==> config.mk <==
export PLATFORM = asap7
export DESIGN_NAME = alu_shifter_pipe
export DESIGN_NICKNAME = d
export VERILOG_FILES = /design/src/rtl/alu_shifter_pipe.sv
export SDC_FILE = /design/constraint.sdc
export NUM_CORES = 1
export LEC_CHECK = 0
export ABC_AREA = 1
export ABC_CLOCK_PERIOD_IN_PS = 210
export BUFFER_PORTS_ARGS = -buffer_cell BUFx2_ASAP7_75t_R
export CORE_ASPECT_RATIO = 0.9
export CORE_MARGIN = 0.75
export CORE_UTILIZATION = 45
export CORNER = TC
export CTS_BUF_LIST = BUFx8_ASAP7_75t_R
export CTS_CLUSTER_DIAMETER = 20
export DETAILED_ROUTE_END_ITERATION = 8
export PLACE_DENSITY = 0.7
export SYNTH_ARGS = -nofsm -noshare
export SYNTH_HDL_FRONTEND = slang
export SYNTH_SLANG_ARGS = --single-unit
==> constraint.sdc <==
# times in ps, capacitances in fF
create_clock -name clk -period 210 [get_ports clk]
set_input_delay 10.5 -clock clk [delete_from_list [all_inputs] [get_ports clk]]
set_output_delay 10.5 -clock clk [all_outputs]
set_load 3 [all_outputs]
==> src/rtl/alu_shifter_pipe.sv <==
// Pipelined shifter/rotator: SLL, SRL, SRA, ROL, ROR with one registered stage per amount bit.
// Rotate modes exist only when ALU_SHIFTER_ROTATE_EN is defined; otherwise they report illegal.
module alu_shifter_pipe #(
    parameter int WIDTH = 32,
    parameter int LOG2W = $clog2(WIDTH)
) (
    input  logic             clk,
    input  logic             clear_n,
    input  logic             in_valid,
    output logic             in_ready,
    input  logic [WIDTH-1:0] in_data,
    input  logic [LOG2W:0]   in_amount,
    input  logic [2:0]       in_mode,
    output logic             out_valid,
    input  logic             out_ready,
    output logic [WIDTH-1:0] out_data,
    output logic             out_illegal
);

    typedef enum logic [2:0] {
        MODE_SLL = 3'b000,
        MODE_SRL = 3'b001,
        MODE_SRA = 3'b010,
        MODE_ROL = 3'b011,
        MODE_ROR = 3'b100
    } mode_e;

    typedef struct packed {
        logic             valid;
        logic             left;
        logic             rot;
        logic             ovr;
        logic             fill;
        logic             ill;
        logic [LOG2W-1:0] amt;
        logic [WIDTH-1:0] data;
    } stage_t;

    stage_t decoded;
    stage_t st [0:LOG2W];
    stage_t last;
    logic   advance;

    // NOTE: in_ready is combinational from out_ready so a stalled consumer blocks new requests in the same cycle.
    assign advance  = !out_valid || out_ready;
    assign in_ready = advance;
    assign last     = st[LOG2W];

    // One stage: shift by 2^k when amount bit k is set; right shifts shift in the fill bit.
    function automatic stage_t step(input stage_t s, input int k);
        stage_t           r;
        logic [LOG2W-1:0] a;
        logic [WIDTH-1:0] fill_mask;
        int               sh;
        r         = s;
        a         = s.amt >> k;
        sh        = 1 << k;
        fill_mask = {WIDTH{s.fill}} & ~({WIDTH{1'b1}} >> sh);
        if (a[0]) begin
            if (s.left) r.data = s.data << sh;
            else        r.data = (s.data >> sh) | fill_mask;
`ifdef ALU_SHIFTER_ROTATE_EN
            if (s.rot)
                r.data = r.data | (s.left ? (s.data >> (WIDTH - sh)) : (s.data << (WIDTH - sh)));
`endif
        end
        return r;
    endfunction

    // NOTE: every default is assigned first so no path through the case leaves a field unassigned (no latch).
    always_comb begin
        decoded       = '0;
        decoded.valid = in_valid;
        decoded.amt   = in_amount[LOG2W-1:0];
        decoded.data  = in_data;
        case (in_mode)
            MODE_SLL: decoded.left = 1'b1;
            MODE_SRL: decoded.left = 1'b0;
            MODE_SRA: decoded.fill = in_data[WIDTH-1];
`ifdef ALU_SHIFTER_ROTATE_EN
            MODE_ROL: begin
                decoded.left = 1'b1;
                decoded.rot  = 1'b1;
            end
            MODE_ROR: decoded.rot = 1'b1;
`endif
            default:  decoded.ill = 1'b1;
        endcase
        decoded.ovr = in_amount[LOG2W] && !decoded.rot;
    end

    // NOTE: the data registers are reset too, so nothing from before a reset can ever leak out.
    always_ff @(posedge clk or negedge clear_n) begin
        if (!clear_n)     st[0] <= '0;
        else if (advance) st[0] <= decoded;
    end

    for (genvar k = 1; k <= LOG2W; k++) begin : g_stage
        always_ff @(posedge clk or negedge clear_n) begin
            if (!clear_n)     st[k] <= '0;
            else if (advance) st[k] <= step(st[k-1], k - 1);
        end
    end

    // Final register applies illegal and overshoot overrides so the result leaves registered.
    always_ff @(posedge clk or negedge clear_n) begin
        if (!clear_n) begin
            out_valid   <= 1'b0;
            out_data    <= '0;
            out_illegal <= 1'b0;
        end else if (advance) begin
            out_valid   <= last.valid;
            out_illegal <= last.valid && last.ill;
            if (last.ill)      out_data <= '0;
            else if (last.ovr) out_data <= {WIDTH{last.fill}};
            else               out_data <= last.data;
        end
    end

endmodule

# Word-level counts from Yosys, hierarchy flattened
# Index checks and enable logic that the tools add are counted.
# totals
wordCells	70
reg_bits	280
# op_classes
reduce_logical	5
bitwise_logic	5
n_eq_ne	2
mux	15
# ops
operator	count
32-bit two-way mux	12
16-bit by 32-bit bitwise OR with 32-bit output	1
24-bit by 32-bit bitwise OR with 32-bit output	1
28-bit by 32-bit bitwise OR with 32-bit output	1
30-bit by 32-bit bitwise OR with 32-bit output	1
31-bit by 32-bit bitwise OR with 32-bit output	1
3-bit by 1-bit equality test with 1-bit output (second input constant)	1
3-bit by 2-bit equality test with 1-bit output (second input constant)	1
3-bit logical NOT	1
1-bit two-way mux	3
3-bit OR reduction	1
1-bit logical AND	1
1-bit logical NOT	1
1-bit logical OR	1

# Depth between registers and ports, before layout
# Gate-level depths: netlist (run 1).
# logic_depth
depth_word	3
depth_mapped	6
ltp_nobuf	4

# Worst setup path after synthesis (run 1)
# Ideal clock, no wire load.
# synth_path
path_type	register to register
from	register out_valid
to	register st[185] (netlist name)
path_stages_with_launch	7
n_path_buf	2
slack_ps	-9.9
setup_ps	23.6
t_required_ps	186.4
t_arrival_ps	196.3
path_cell_list	DFFASRHQNx1 -> NOR2x2 -> INVx3 -> BUFx6f -> BUFx3 -> NAND2x1 -> OAI21x1
# synth_between
elab_chain_cells	2
# synth_lines
element	line	text
from (decl)	14	output logic out_valid,
from (signal assigned)	112	out_valid <= last.valid;
1-bit logical NOT	45	assign advance = !out_valid || out_ready;
1-bit logical OR	45	
to (signal, indexed assignment)	101	else if (advance) st[k] <= step(st[k-1], k - 1);
to (decl)	40	stage_t st [0:LOG2W];
# Every way passes these cells.
# A chain may end at the register's enable or synchronous reset.

# Worst setup path after layout (run 1)
# layout_path
from	register out_valid
to	register st[139] (netlist name)
# The elaborated chain is that of the path after synthesis.

==> impl_metrics.tcl, run 1 <==
set metrics [dict create \
    status "complete, but fails checks" \
    violations "negative setup slack" \
    grt_overflow 0 \
    totalWireLength_um 5415 \
    grt_pass1_wl_um 8561 \
    arrival_ps 305 \
    post-route-util_pct 57.31 \
    avgRoutedWirePerCell_um 2.125 \
    grt_pass1_vias 16150 \
    post-place-cells 2266 \
    tightest_slew_ps 241.3 \
    p_leak_nw 218.4 \
    core_um2 533.8 \
    synth_comb_area_leader "simple AND/OR/NAND/NOR gates" \
    post-route-period-util_pct 115.7 \
    fin_cells 2548 \
    die_h_um 23.50 \
    seq_area_um2 102.4 \
    ant_nets 0 \
    ir_worst_vdd_v 0.01109 \
    r2r_slack_ps -33 \
    synth_cells 1798 \
    fin_nets 2408 \
    n_fill_cell 2505 \
    clkSinkCount 270 \
    r2r-start "out_valid$_DFFE_PN0P_" \
    yosys_warnings 1 \
    synth-seq-cells 270 \
    syn_area_per_cell_um2 0.1346 \
    power.total_w 0.01028 \
    root_buffer "BUFx8" \
    start_util_pct 45.35 \
    cts_max_path_buffers 3 \
    cp_max_fo 30 \
    fin_skew_ps 7.136 \
    seqPwrFrac_pct 32.5 \
    io_buffers 79 \
    synth-compound-area-share_pct 22.38 \
    hpwlAfterDp_um 3363 \
    synth-xor-area-share_pct 0 \
    p_int_w 0.005650 \
    end_kind "flop" \
    gp_congestion 0.5551 \
    crit_family "flip-flops" \
    cts_buffers 36 \
    multiInputGateArea_um2 129.2 \
    synth_cell_types 20 \
    via_count 17460 \
    hold_viol 0 \
    power.clock.fraction_pct 12.9 \
    timing.critical_path.buf_inv 3 \
    netlist_area_um2 242.1 \
    grt_use_total_pct 10.70 \
    maxCapViolations 0 \
    ff2ff_path_depth 6 \
    dr.pass1.iters 4 \
    drive_gt1_share_pct 25.65 \
    dp_slack_ps -24.42 \
    layout_setup_ws_ps -33.04 \
    max_stage_delay_ps 68 \
    vias_per_cell 6.853 \
    finalMaxSlewViolations 0 \
    p_comb_share_pct 54.6 \
    htreeDepth 2 \
    ios 80 \
    max_slew_margin_pct 24.61 \
    die_w_um 25.95 \
    drt_iter0_drc 373 \
    synthTopCellsByArea "DFFASRHQNx1, OAI21x1, NAND2x1" \
    start_kind "flop" \
    crit_type "reg -> reg" \
    crit_chain "NOR2x2, INVx5, BUFx6f, BUFx24, NAND2x1, OAI21x1" \
    seq_area_frac_synth_pct 42.28 \
    period_needed_ps 243.0 \
    worst_r2r_endpoint "st[139]$_DFFE_PN0P_" \
    synthSimpleGateAreaFrac_pct 28.39 \
    grt_setup_unrepaired "true" \
    synth_top_area_share_pct 42.28 \
    cts_tree "done" \
    clk_latency_ps 86 \
    yosys.area.top_type "DFFASRHQNx1" \
    crit_path_top_delay_cell "DFFASRHQNx1" \
    max_freq_ghz 4.115 \
    synth_adder_area_share_pct 0 \
    drc 0 \
    num_rows 81 \
    cp_data_required_time_ps 272 \
    grt_start_max_net_pins 101 \
    whs_ps 7.256 \
    hold_class "in -> async" \
    sw_frac_of_total_pct 45.02 \
    dieArea_um2 609.8 \
    setup_viol 259 \
    crit_path_start "out_valid$_DFFE_PN0P_" \
    power.density_nw_per_um2 33590 \
    clkTransAtPathRegs_ps 15 \
    n_antenna_cell 0 \
    switchingPower_w 0.004626 \
    syn2layout_area_growth_pct 26.39 \
]
-- cell type report --
cell class	instances	share of cell area, %
Tap cell	162	1.544
Sequential cell	270	33.46
Inverter	130	1.944
Timing Repair Buffer	396	14.10
Multi-Input combinational cell	1259	42.22
Clock buffer	45	2.574
Tie cell	270	3.860
Clock inverter	16	0.3050
-- flip-flops by register name, summed over array words and instances (netlist names) --
signal and flops:
last 36, out_data 32, st 200, out_valid 1
out_illegal 1
-- placed cells by master (no fill, tap or decap), drive strengths merged --
cell and count:
NOR2 288, OAI22 16, AOI21 95, AND2 31, OAI21 289, OR3 86
NAND2 380, INV 146, OA21 40, DFFASRHQN 270, AO21 34, TIEHI 270
BUF 441
-- synth_stat cells (all sizes together) --
| master | count |
|---|---|
| NAND2 | 380 |
| INV | 130 |
| BUF | 138 |
| AO21 | 34 |
| OR3 | 86 |
| OA21 | 40 |
| OAI22 | 16 |
| AOI21 | 95 |
| TIEHI | 1 |
| NOR2 | 288 |
| OAI21 | 289 |
| AND2 | 31 |
| DFFASRHQN | 270 |
-- worst max path at each step --
stage               cells after the start  slack [ps]             endpoint
CTS                                     4         -28            out_valid
global placement                        5         -19   st[49]$_DFFE_PN0P_
floorplan                               5          -8  st[256]$_DFFE_PN0P_
detailed placement                      5         -24   st[49]$_DFFE_PN0P_
global route                            4         -35            out_valid
finish                                  6         -33  st[139]$_DFFE_PN0P_
-- metal layers --
layer	vias up	routed length, um	global-route usage, %
M3	995	2770	22.03
M1	6582	-	-
M4	88	515	2.289
M6	0	0	0
M5	0	87	1.607
M7	-	0	0
M2	9797	2041	26.37
-- timing repair --
item	CTS	global route
resized for setup	188	82
pin swaps	6	48
gates cloned	29	8
hold buffers	175	0
endpoints found under the hold margin	314	0
setup buffers	12	1
endpoints found under the setup margin	249	263
-- kinds of logic after synthesis --
kind of cell | count (synthesis)
flip-flops | 270
other | 1
buffers and inverters | 268
AO/OA/AOI/OAI | 474
AND/OR/NAND/NOR | 785
-- per-stage QoR --
stage	instance area, um^2	setup TNS [ps]
after floorplan	254.1	-549.4
after global placement	265.7	-1747
after detailed placement	265.7	-2510
after CTS	301.5	-4495
after global routing	305.9	-6206
final	305.9	-5507
-- worst register-to-register path, stage delays in order (launching register included) --
cell	delay, ps
DFFASRHQNx1	68
NOR2x2	24
INVx5	13
BUFx6f	25
BUFx24	30
NAND2x1	46
OAI21x1	16
-- power groups by stage --
stage	registers [W]	clock network (W)	logic (W)
2_1_floorplan	0.00314	0	0.00423
3_3_place_gp	0.00332	0	0.00478
3_5_place_dp	0.00333	0	0.00483
4_1_cts	0.00331	0.00133	0.00540
5_1_grt	0.00338	0.00139	0.00589
6_report	0.00334	0.00133	0.00561
(Power assumes the default switching activity.)
==> inputs of run 2 (changes only) <==
- CORE_UTILIZATION: 45 -> 55
- PLACE_DENSITY: 0.7 -> 0.81
==> run 2 against run 1 <==
The flow still finishes with violations (negative setup slack). Final area shrank 4.8%. Count of clock-buffer cells in the layout grew 3. Clock skew shrank 1.3 ps. Clock power hardly changed. Critical path depth increased by 1. Highest routed layer unchanged.
==> impl_metrics.tcl, run 2 (same netlist as run 1, synthesis figures left out) <==
set metrics [dict create \
    cts_max_path_buffers 3 \
    ios 80 \
    status "complete, but fails checks" \
    end_kind "flop" \
    cp_max_fo 14 \
    grt_overflow 0 \
    dp_slack_ps -25.18 \
    setup_tns_ps -6349 \
    sw_frac_of_total_pct 45.15 \
    crit_type "reg -> reg" \
    whs_ps 7.887 \
    drc 0 \
    root_buffer "BUFx8" \
    io_buffers 79 \
    die_w_um 23.61 \
    vias_per_cell 7.093 \
    max_slew_margin_pct 15.91 \
    hold_class "in -> async" \
    clk_latency_ps 82 \
    clkTransAtPathRegs_ps 16 \
    mostFrequentLayoutCell "NAND2x1" \
    cts_buffers 34 \
    htreeDepth 2 \
    grt_start_max_net_pins 85 \
    layout_common_cells "NAND2x1, OAI21x1, NOR2x1, DFFASRHQNx1, TIEHIx1" \
    core_um2 435.3 \
    drive_gt1_share_pct 21.23 \
    arrival_ps 307 \
    start_kind "flop" \
    layout_setup_ws_ps -36.90 \
    setup_viol 263 \
    seqPwrFrac_pct 34.0 \
    maxCapViolations 0 \
    wirelength_m2_um 1801 \
    gp_congestion 0.5782 \
    ant_nets 0 \
    cts_tree "done" \
    dr.pass1.iters 4 \
    switchingPower_w 0.004385 \
    p_int_w 0.005328 \
    dieArea_um2 505.4 \
    start_util_pct 55.61 \
    post-place-cells 2248 \
    grt_use_total_pct 12.50 \
    power.density_nw_per_um2 33350 \
    hold_viol 0 \
    ir_worst_vdd_v 0.01389 \
    p_comb_share_pct 52.1 \
    grt_setup_unrepaired "true" \
    n_antenna_cell 0 \
    fin_skew_ps 5.862 \
    totalWireLength_um 5198 \
    route.m4.wl_um 610 \
    grt_pass1_wl_um 8308 \
    die_h_um 21.40 \
    avgRoutedWirePerCell_um 2.083 \
    violations "negative setup slack" \
    drt_iter0_drc 376 \
    post-route-period-util_pct 117.6 \
    fin_cells 2496 \
    p_leak_nw 196.4 \
    routed-wl-m3_um 2685 \
    syn2layout_area_growth_pct 20.34 \
    fin_nets 2370 \
    regMostFlops "st" \
    grt_pass1_vias 16220 \
    clkSinkCount 270 \
    n_fill_cell 1955 \
    largest_reg_flops 200 \
    power.clock.fraction_pct 13.9 \
    tightest_slew_ps 269.1 \
    cp_data_required_time_ps 270 \
    hpwlAfterDp_um 3305 \
    max_freq_ghz 4.050 \
    via_count 17700 \
    period_needed_ps 246.9 \
    finalMaxSlewViolations 0 \
    num_rows 73 \
]
-- run 2: changes by cell type in the layout (fill, tap and decap cells not counted), moves of 4 or more --
cell     change
INVx2        +4
AND2x4      -27
NOR2x2       -6
BUFx12f     -27
NAND2x1     +74
BUFx3        -6
NAND2x2     -74
BUFx6f       -5
AND2x2      +27
NOR2x1       +6
-- run 2: power by group through the flow --
stage / combinational (W) / clock [W] / sequential, W
floorplan: 0.00423 / 0 / 0.00314
global placement: 0.00473 / 0 / 0.00332
detailed placement: 0.00480 / 0 / 0.00332
CTS: 0.00498 / 0.00135 / 0.00329
global route: 0.00531 / 0.00141 / 0.00334
finish: 0.00506 / 0.00135 / 0.00330
-- run 2: stage by stage --
step           cell area [um^2]  power (W)  utilization [%]
2_1_floorplan             254.1   0.007362                -
3_3_place_gp              265.3   0.008045            60.93
3_5_place_dp              265.3   0.008119            60.93
4_1_cts                   289.8   0.009616            66.58
5_1_grt                   291.3    0.01006            66.92
6_report                  291.3   0.009714            66.92
-- run 2: path summary, 6_finish.rpt --
check                                       from                   end  slack, ps  cells after the start
max reg2reg                out_valid$_DFFE_PN0P_  last[13]$_DFFE_PN0P_        -37                      7
min reg2reg                  st[165]$_DFFE_PN0P_   st[165]$_DFFE_PN0P_         56                      1
max                        out_valid$_DFFE_PN0P_  last[13]$_DFFE_PN0P_        -37                      7
min in group clk                      in_mode[0]   st[256]$_DFFE_PN0P_          9                      6
min                                      clear_n   st[242]$_DFFE_PN0P_          8                      5
max in group asynchronous                clear_n   st[124]$_DFFE_PN0P_         84                      5
-- run 2: timing repair --
| item | CTS | global route |
|---|---|---|
| endpoints found under the setup margin | 249 | 263 |
| hold buffers | 174 | 0 |
| setup buffers | 8 | 0 |
| cloned | 1 | 4 |
| resized for setup | 36 | 20 |
| hold endpoints to repair | 204 | 0 |
| pin swaps | 1 | 0 |
-- run 2: area by class of cell --
type / instances / area [um^2] / area share (%)
clock inverter: 13 / 0.6853 / 0.2352
tap: 146 / 4.257 / 1.462
clock buffer: 48 / 8.398 / 2.883
tie: 270 / 11.81 / 4.054
inverter: 130 / 5.934 / 2.037
timing repair buffer: 360 / 34.93 / 11.99
sequential: 270 / 102.4 / 35.14
multi-input combinational: 1259 / 122.9 / 42.20
-- run 2: metal layers --
layer / share of wire, % / vias up / global-route usage, %
M1: - / 6508 / -
M2: 35 / 9736 / 30.53
M3: 52 / 1349 / 26.25
M4: 12 / 111 / 2.175
M5: 1.9 / 0 / 2.074
M6: 0 / 0 / 0
M7: 0 / - / 0
-- run 2: critical path, stage by stage, from the launching register on --
cell and delay [ps]:
DFFASRHQNx1 60, BUFx3 23, NOR2x2 16, BUFx4f 27
BUFx12f 24, BUFx12f 28, AND2x2 23, AOI21x1 12
==> inputs of run 3 (changes only) <==
- CORE_UTILIZATION: 55 -> 40
- PLACE_DENSITY: 0.81 -> 0.64
==> run 3 against run 2 <==
The run still ends with negative setup slack unresolved. Register-to-register slack improved by 2 ps. Die area up 35%. Hold slack got worse by 1.4 ps. Core utilization fell by 15 points. Worst setup slack better by 1.5 ps. Sequential cell count is the same. Sequential share of layout area is 2.3 points lower. Final area grew 6.9%. Non-clock buffer count increased by 44. Critical path depth decreased by 1. Combinational power grew 14%. Clock skew rose by 0.63 ps. Largest power group unchanged. Highest routed layer unchanged.
==> impl_metrics.tcl, run 3 (same netlist as run 1, synthesis figures left out) <==
set metrics [dict create \
    drc 0 \
    crit_path_top_delay_cell "DFFASRHQNx1" \
    largest_reg_flops 200 \
    tightest_slew_ps 209.5 \
    finalMaxSlewViolations 0 \
    grt_use_m2_pct 23.67 \
    routed-wl-m3_um 2737 \
    post-route-period-util_pct 116.9 \
    p_leak_nw 224.9 \
    crit_top_cell "BUFx12f" \
    dieArea_um2 681.3 \
    power.total_w 0.01037 \
    totalWireLength_um 5389 \
    n_antenna_cell 0 \
    grt_pass1_wl_um 8555 \
    grt_use_total_pct 9.610 \
    hpwlAfterDp_um 3419 \
    n_fill_cell 2879 \
    r2r-start "out_valid$_DFFE_PN0P_" \
    route.m4.wl_um 404 \
    io_buffers 79 \
    clkSinkCount 270 \
    dr.pass1.iters 4 \
    crit_family "buffers and inverters" \
    layout_common_cells "OAI21x1, NOR2x1, NAND2x1, DFFASRHQNx1, TIEHIx1" \
    setup_tns_ps -5647 \
    core_um2 601.9 \
    fin_nets 2416 \
    setup_viol 250 \
    num_rows 86 \
    crit_path_start "out_valid$_DFFE_PN0P_" \
    cts_tree "done" \
    ir_worst_vdd_v 0.01053 \
    hold_class "in -> async" \
    clk_latency_ps 84 \
    crit_type "reg -> reg" \
    cp.depth 6 \
    htreeDepth 2 \
    grt_setup_unrepaired "true" \
    violations "negative setup slack" \
    drt_iter0_drc 355 \
    power.density_nw_per_um2 33290 \
    die_h_um 24.84 \
    gp_congestion 0.5516 \
    worstSetupEndpoint "st[99]$_DFFE_PN0P_" \
    fin_skew_ps 6.491 \
    hold_viol 0 \
    avgRoutedWirePerCell_um 2.066 \
    end_kind "flop" \
    cts_buffers 36 \
    cp_max_fo 8 \
    r2r_slack_ps -35 \
    layout_setup_ws_ps -35.40 \
    max_stage_delay_ps 70 \
    start_util_pct 40.22 \
    ff2ff_path_depth 6 \
    ant_nets 0 \
    syn2layout_area_growth_pct 28.66 \
    grt_pass1_vias 16020 \
    die_w_um 27.43 \
    grt_start_max_net_pins 101 \
    worst_r2r_endpoint "st[99]$_DFFE_PN0P_" \
    arrival_ps 307 \
    clkTransAtPathRegs_ps 15 \
    regMostFlops "st" \
    via_count 17340 \
    timing.critical_path.buf_inv 4 \
    grt_overflow 0 \
    max_freq_ghz 4.075 \
    ios 80 \
    drive_gt1_share_pct 26.74 \
    root_buffer "BUFx8" \
    crit_chain "BUFx3, BUFx6f, BUFx12f, BUFx12f, OR3x1, OAI21x1" \
    globalRoutem3Util_pct 19.84 \
    wirelength_m2_um 2156 \
    max_slew_margin_pct 34.52 \
    vias_per_cell 6.648 \
    use_m4_pct 1.771 \
    dp_slack_ps -33.23 \
    status "complete, but fails checks" \
    busiest_layer "M2" \
    period_needed_ps 245.4 \
    cts_max_path_buffers 3 \
    maxCapViolations 0 \
    start_kind "flop" \
    mostFrequentLayoutCell "OAI21x1" \
    post-route-util_pct 51.74 \
    cp_data_required_time_ps 271 \
]
-- run 3: cell count changes in the layout (fill, tap and decap cells not counted), moves of 6 or more --
cell,previous run,this run
BUFx12f,20,54
INVx1,125,132
NAND2x1,380,280
AND2x4,0,23
BUFx6f,42,54
NAND2x2,0,100
BUFx8,49,43
AND2x2,31,8
-- run 3: area by class of cell --
type	instances	area [um^2]	area share (%)
clock buffers	42	7.348	2.360
clock inverters	18	0.9040	0.2903
inverters	130	5.934	1.905
multi-input cells	1259	130.4	41.87
flip-flops and latches	270	102.4	32.87
well taps	216	6.299	2.022
tie cells	270	11.81	3.792
repair buffers	404	46.39	14.90
-- run 3: report_power, final --
| group | internal (W) | leakage, nW | switching [W] | total (W) |
|---|---|---|---|---|
| sequential | 0.00252 | 47.3 | 0.000818 | 0.00334 |
| combinational | 0.00250 | 167 | 0.00326 | 0.00577 |
| clock | 0.000692 | 10.7 | 0.000566 | 0.00126 |
| total | 0.00572 | 225 | 0.00465 | 0.0104 |
-- run 3: metrics by stage --
step / instance area, um^2 / hold WS [ps] / instances
4_1_cts: 307.4 / 0.3924 / 2606
2_1_floorplan: 254.1 / -10.66 / 2067
5_1_grt: 311.4 / 6.304 / 2609
3_5_place_dp: 268.1 / 20.65 / 2320
3_3_place_gp: 268.1 / 24.01 / 2320
6_report: 311.4 / 6.518 / 2609
-- run 3: worst min-delay path: stages --
cell and delay [ps]:
BUFx2 13, BUFx2 16, BUFx2 16, BUFx8 23
BUFx6f 37
-- run 3: repair_timing --
item / in CTS / in global routing
cloned: 33 / 4
resized for setup: 227 / 70
setup buffers: 19 / 2
endpoints found under the hold margin: 313 / 2
pin swaps: 35 / 26
hold buffers: 174 / 1
endpoints found under the setup margin: 262 / 264
-- run 3: worst min path at each step --
| stage | startpoint | endpoint | slack [ps] | cells past startpoint |
|---|---|---|---|---|
| after global placement | clear_n | st[48]$_DFFE_PN0P_ | 24 | 1 |
| after CTS | in_data[31] | st[253]$_DFFE_PN0P_ | 0.4 | 6 |
| after detailed placement | clear_n | st[49]$_DFFE_PN0P_ | 21 | 1 |
| final | clear_n | last[12]$_DFFE_PN0P_ | 7 | 5 |
| after global routing | clear_n | last[12]$_DFFE_PN0P_ | 6 | 5 |
| after floorplan | clear_n | last[0]$_DFFE_PN0P_ | -11 | 0 |
-- run 3: routing by layer --
metal,part of all wire [%],up-vias
M1,-,6597
M3,51,790
M5,1.7,0
M4,7.5,87
M7,0,-
M2,40,9870
M6,0,0
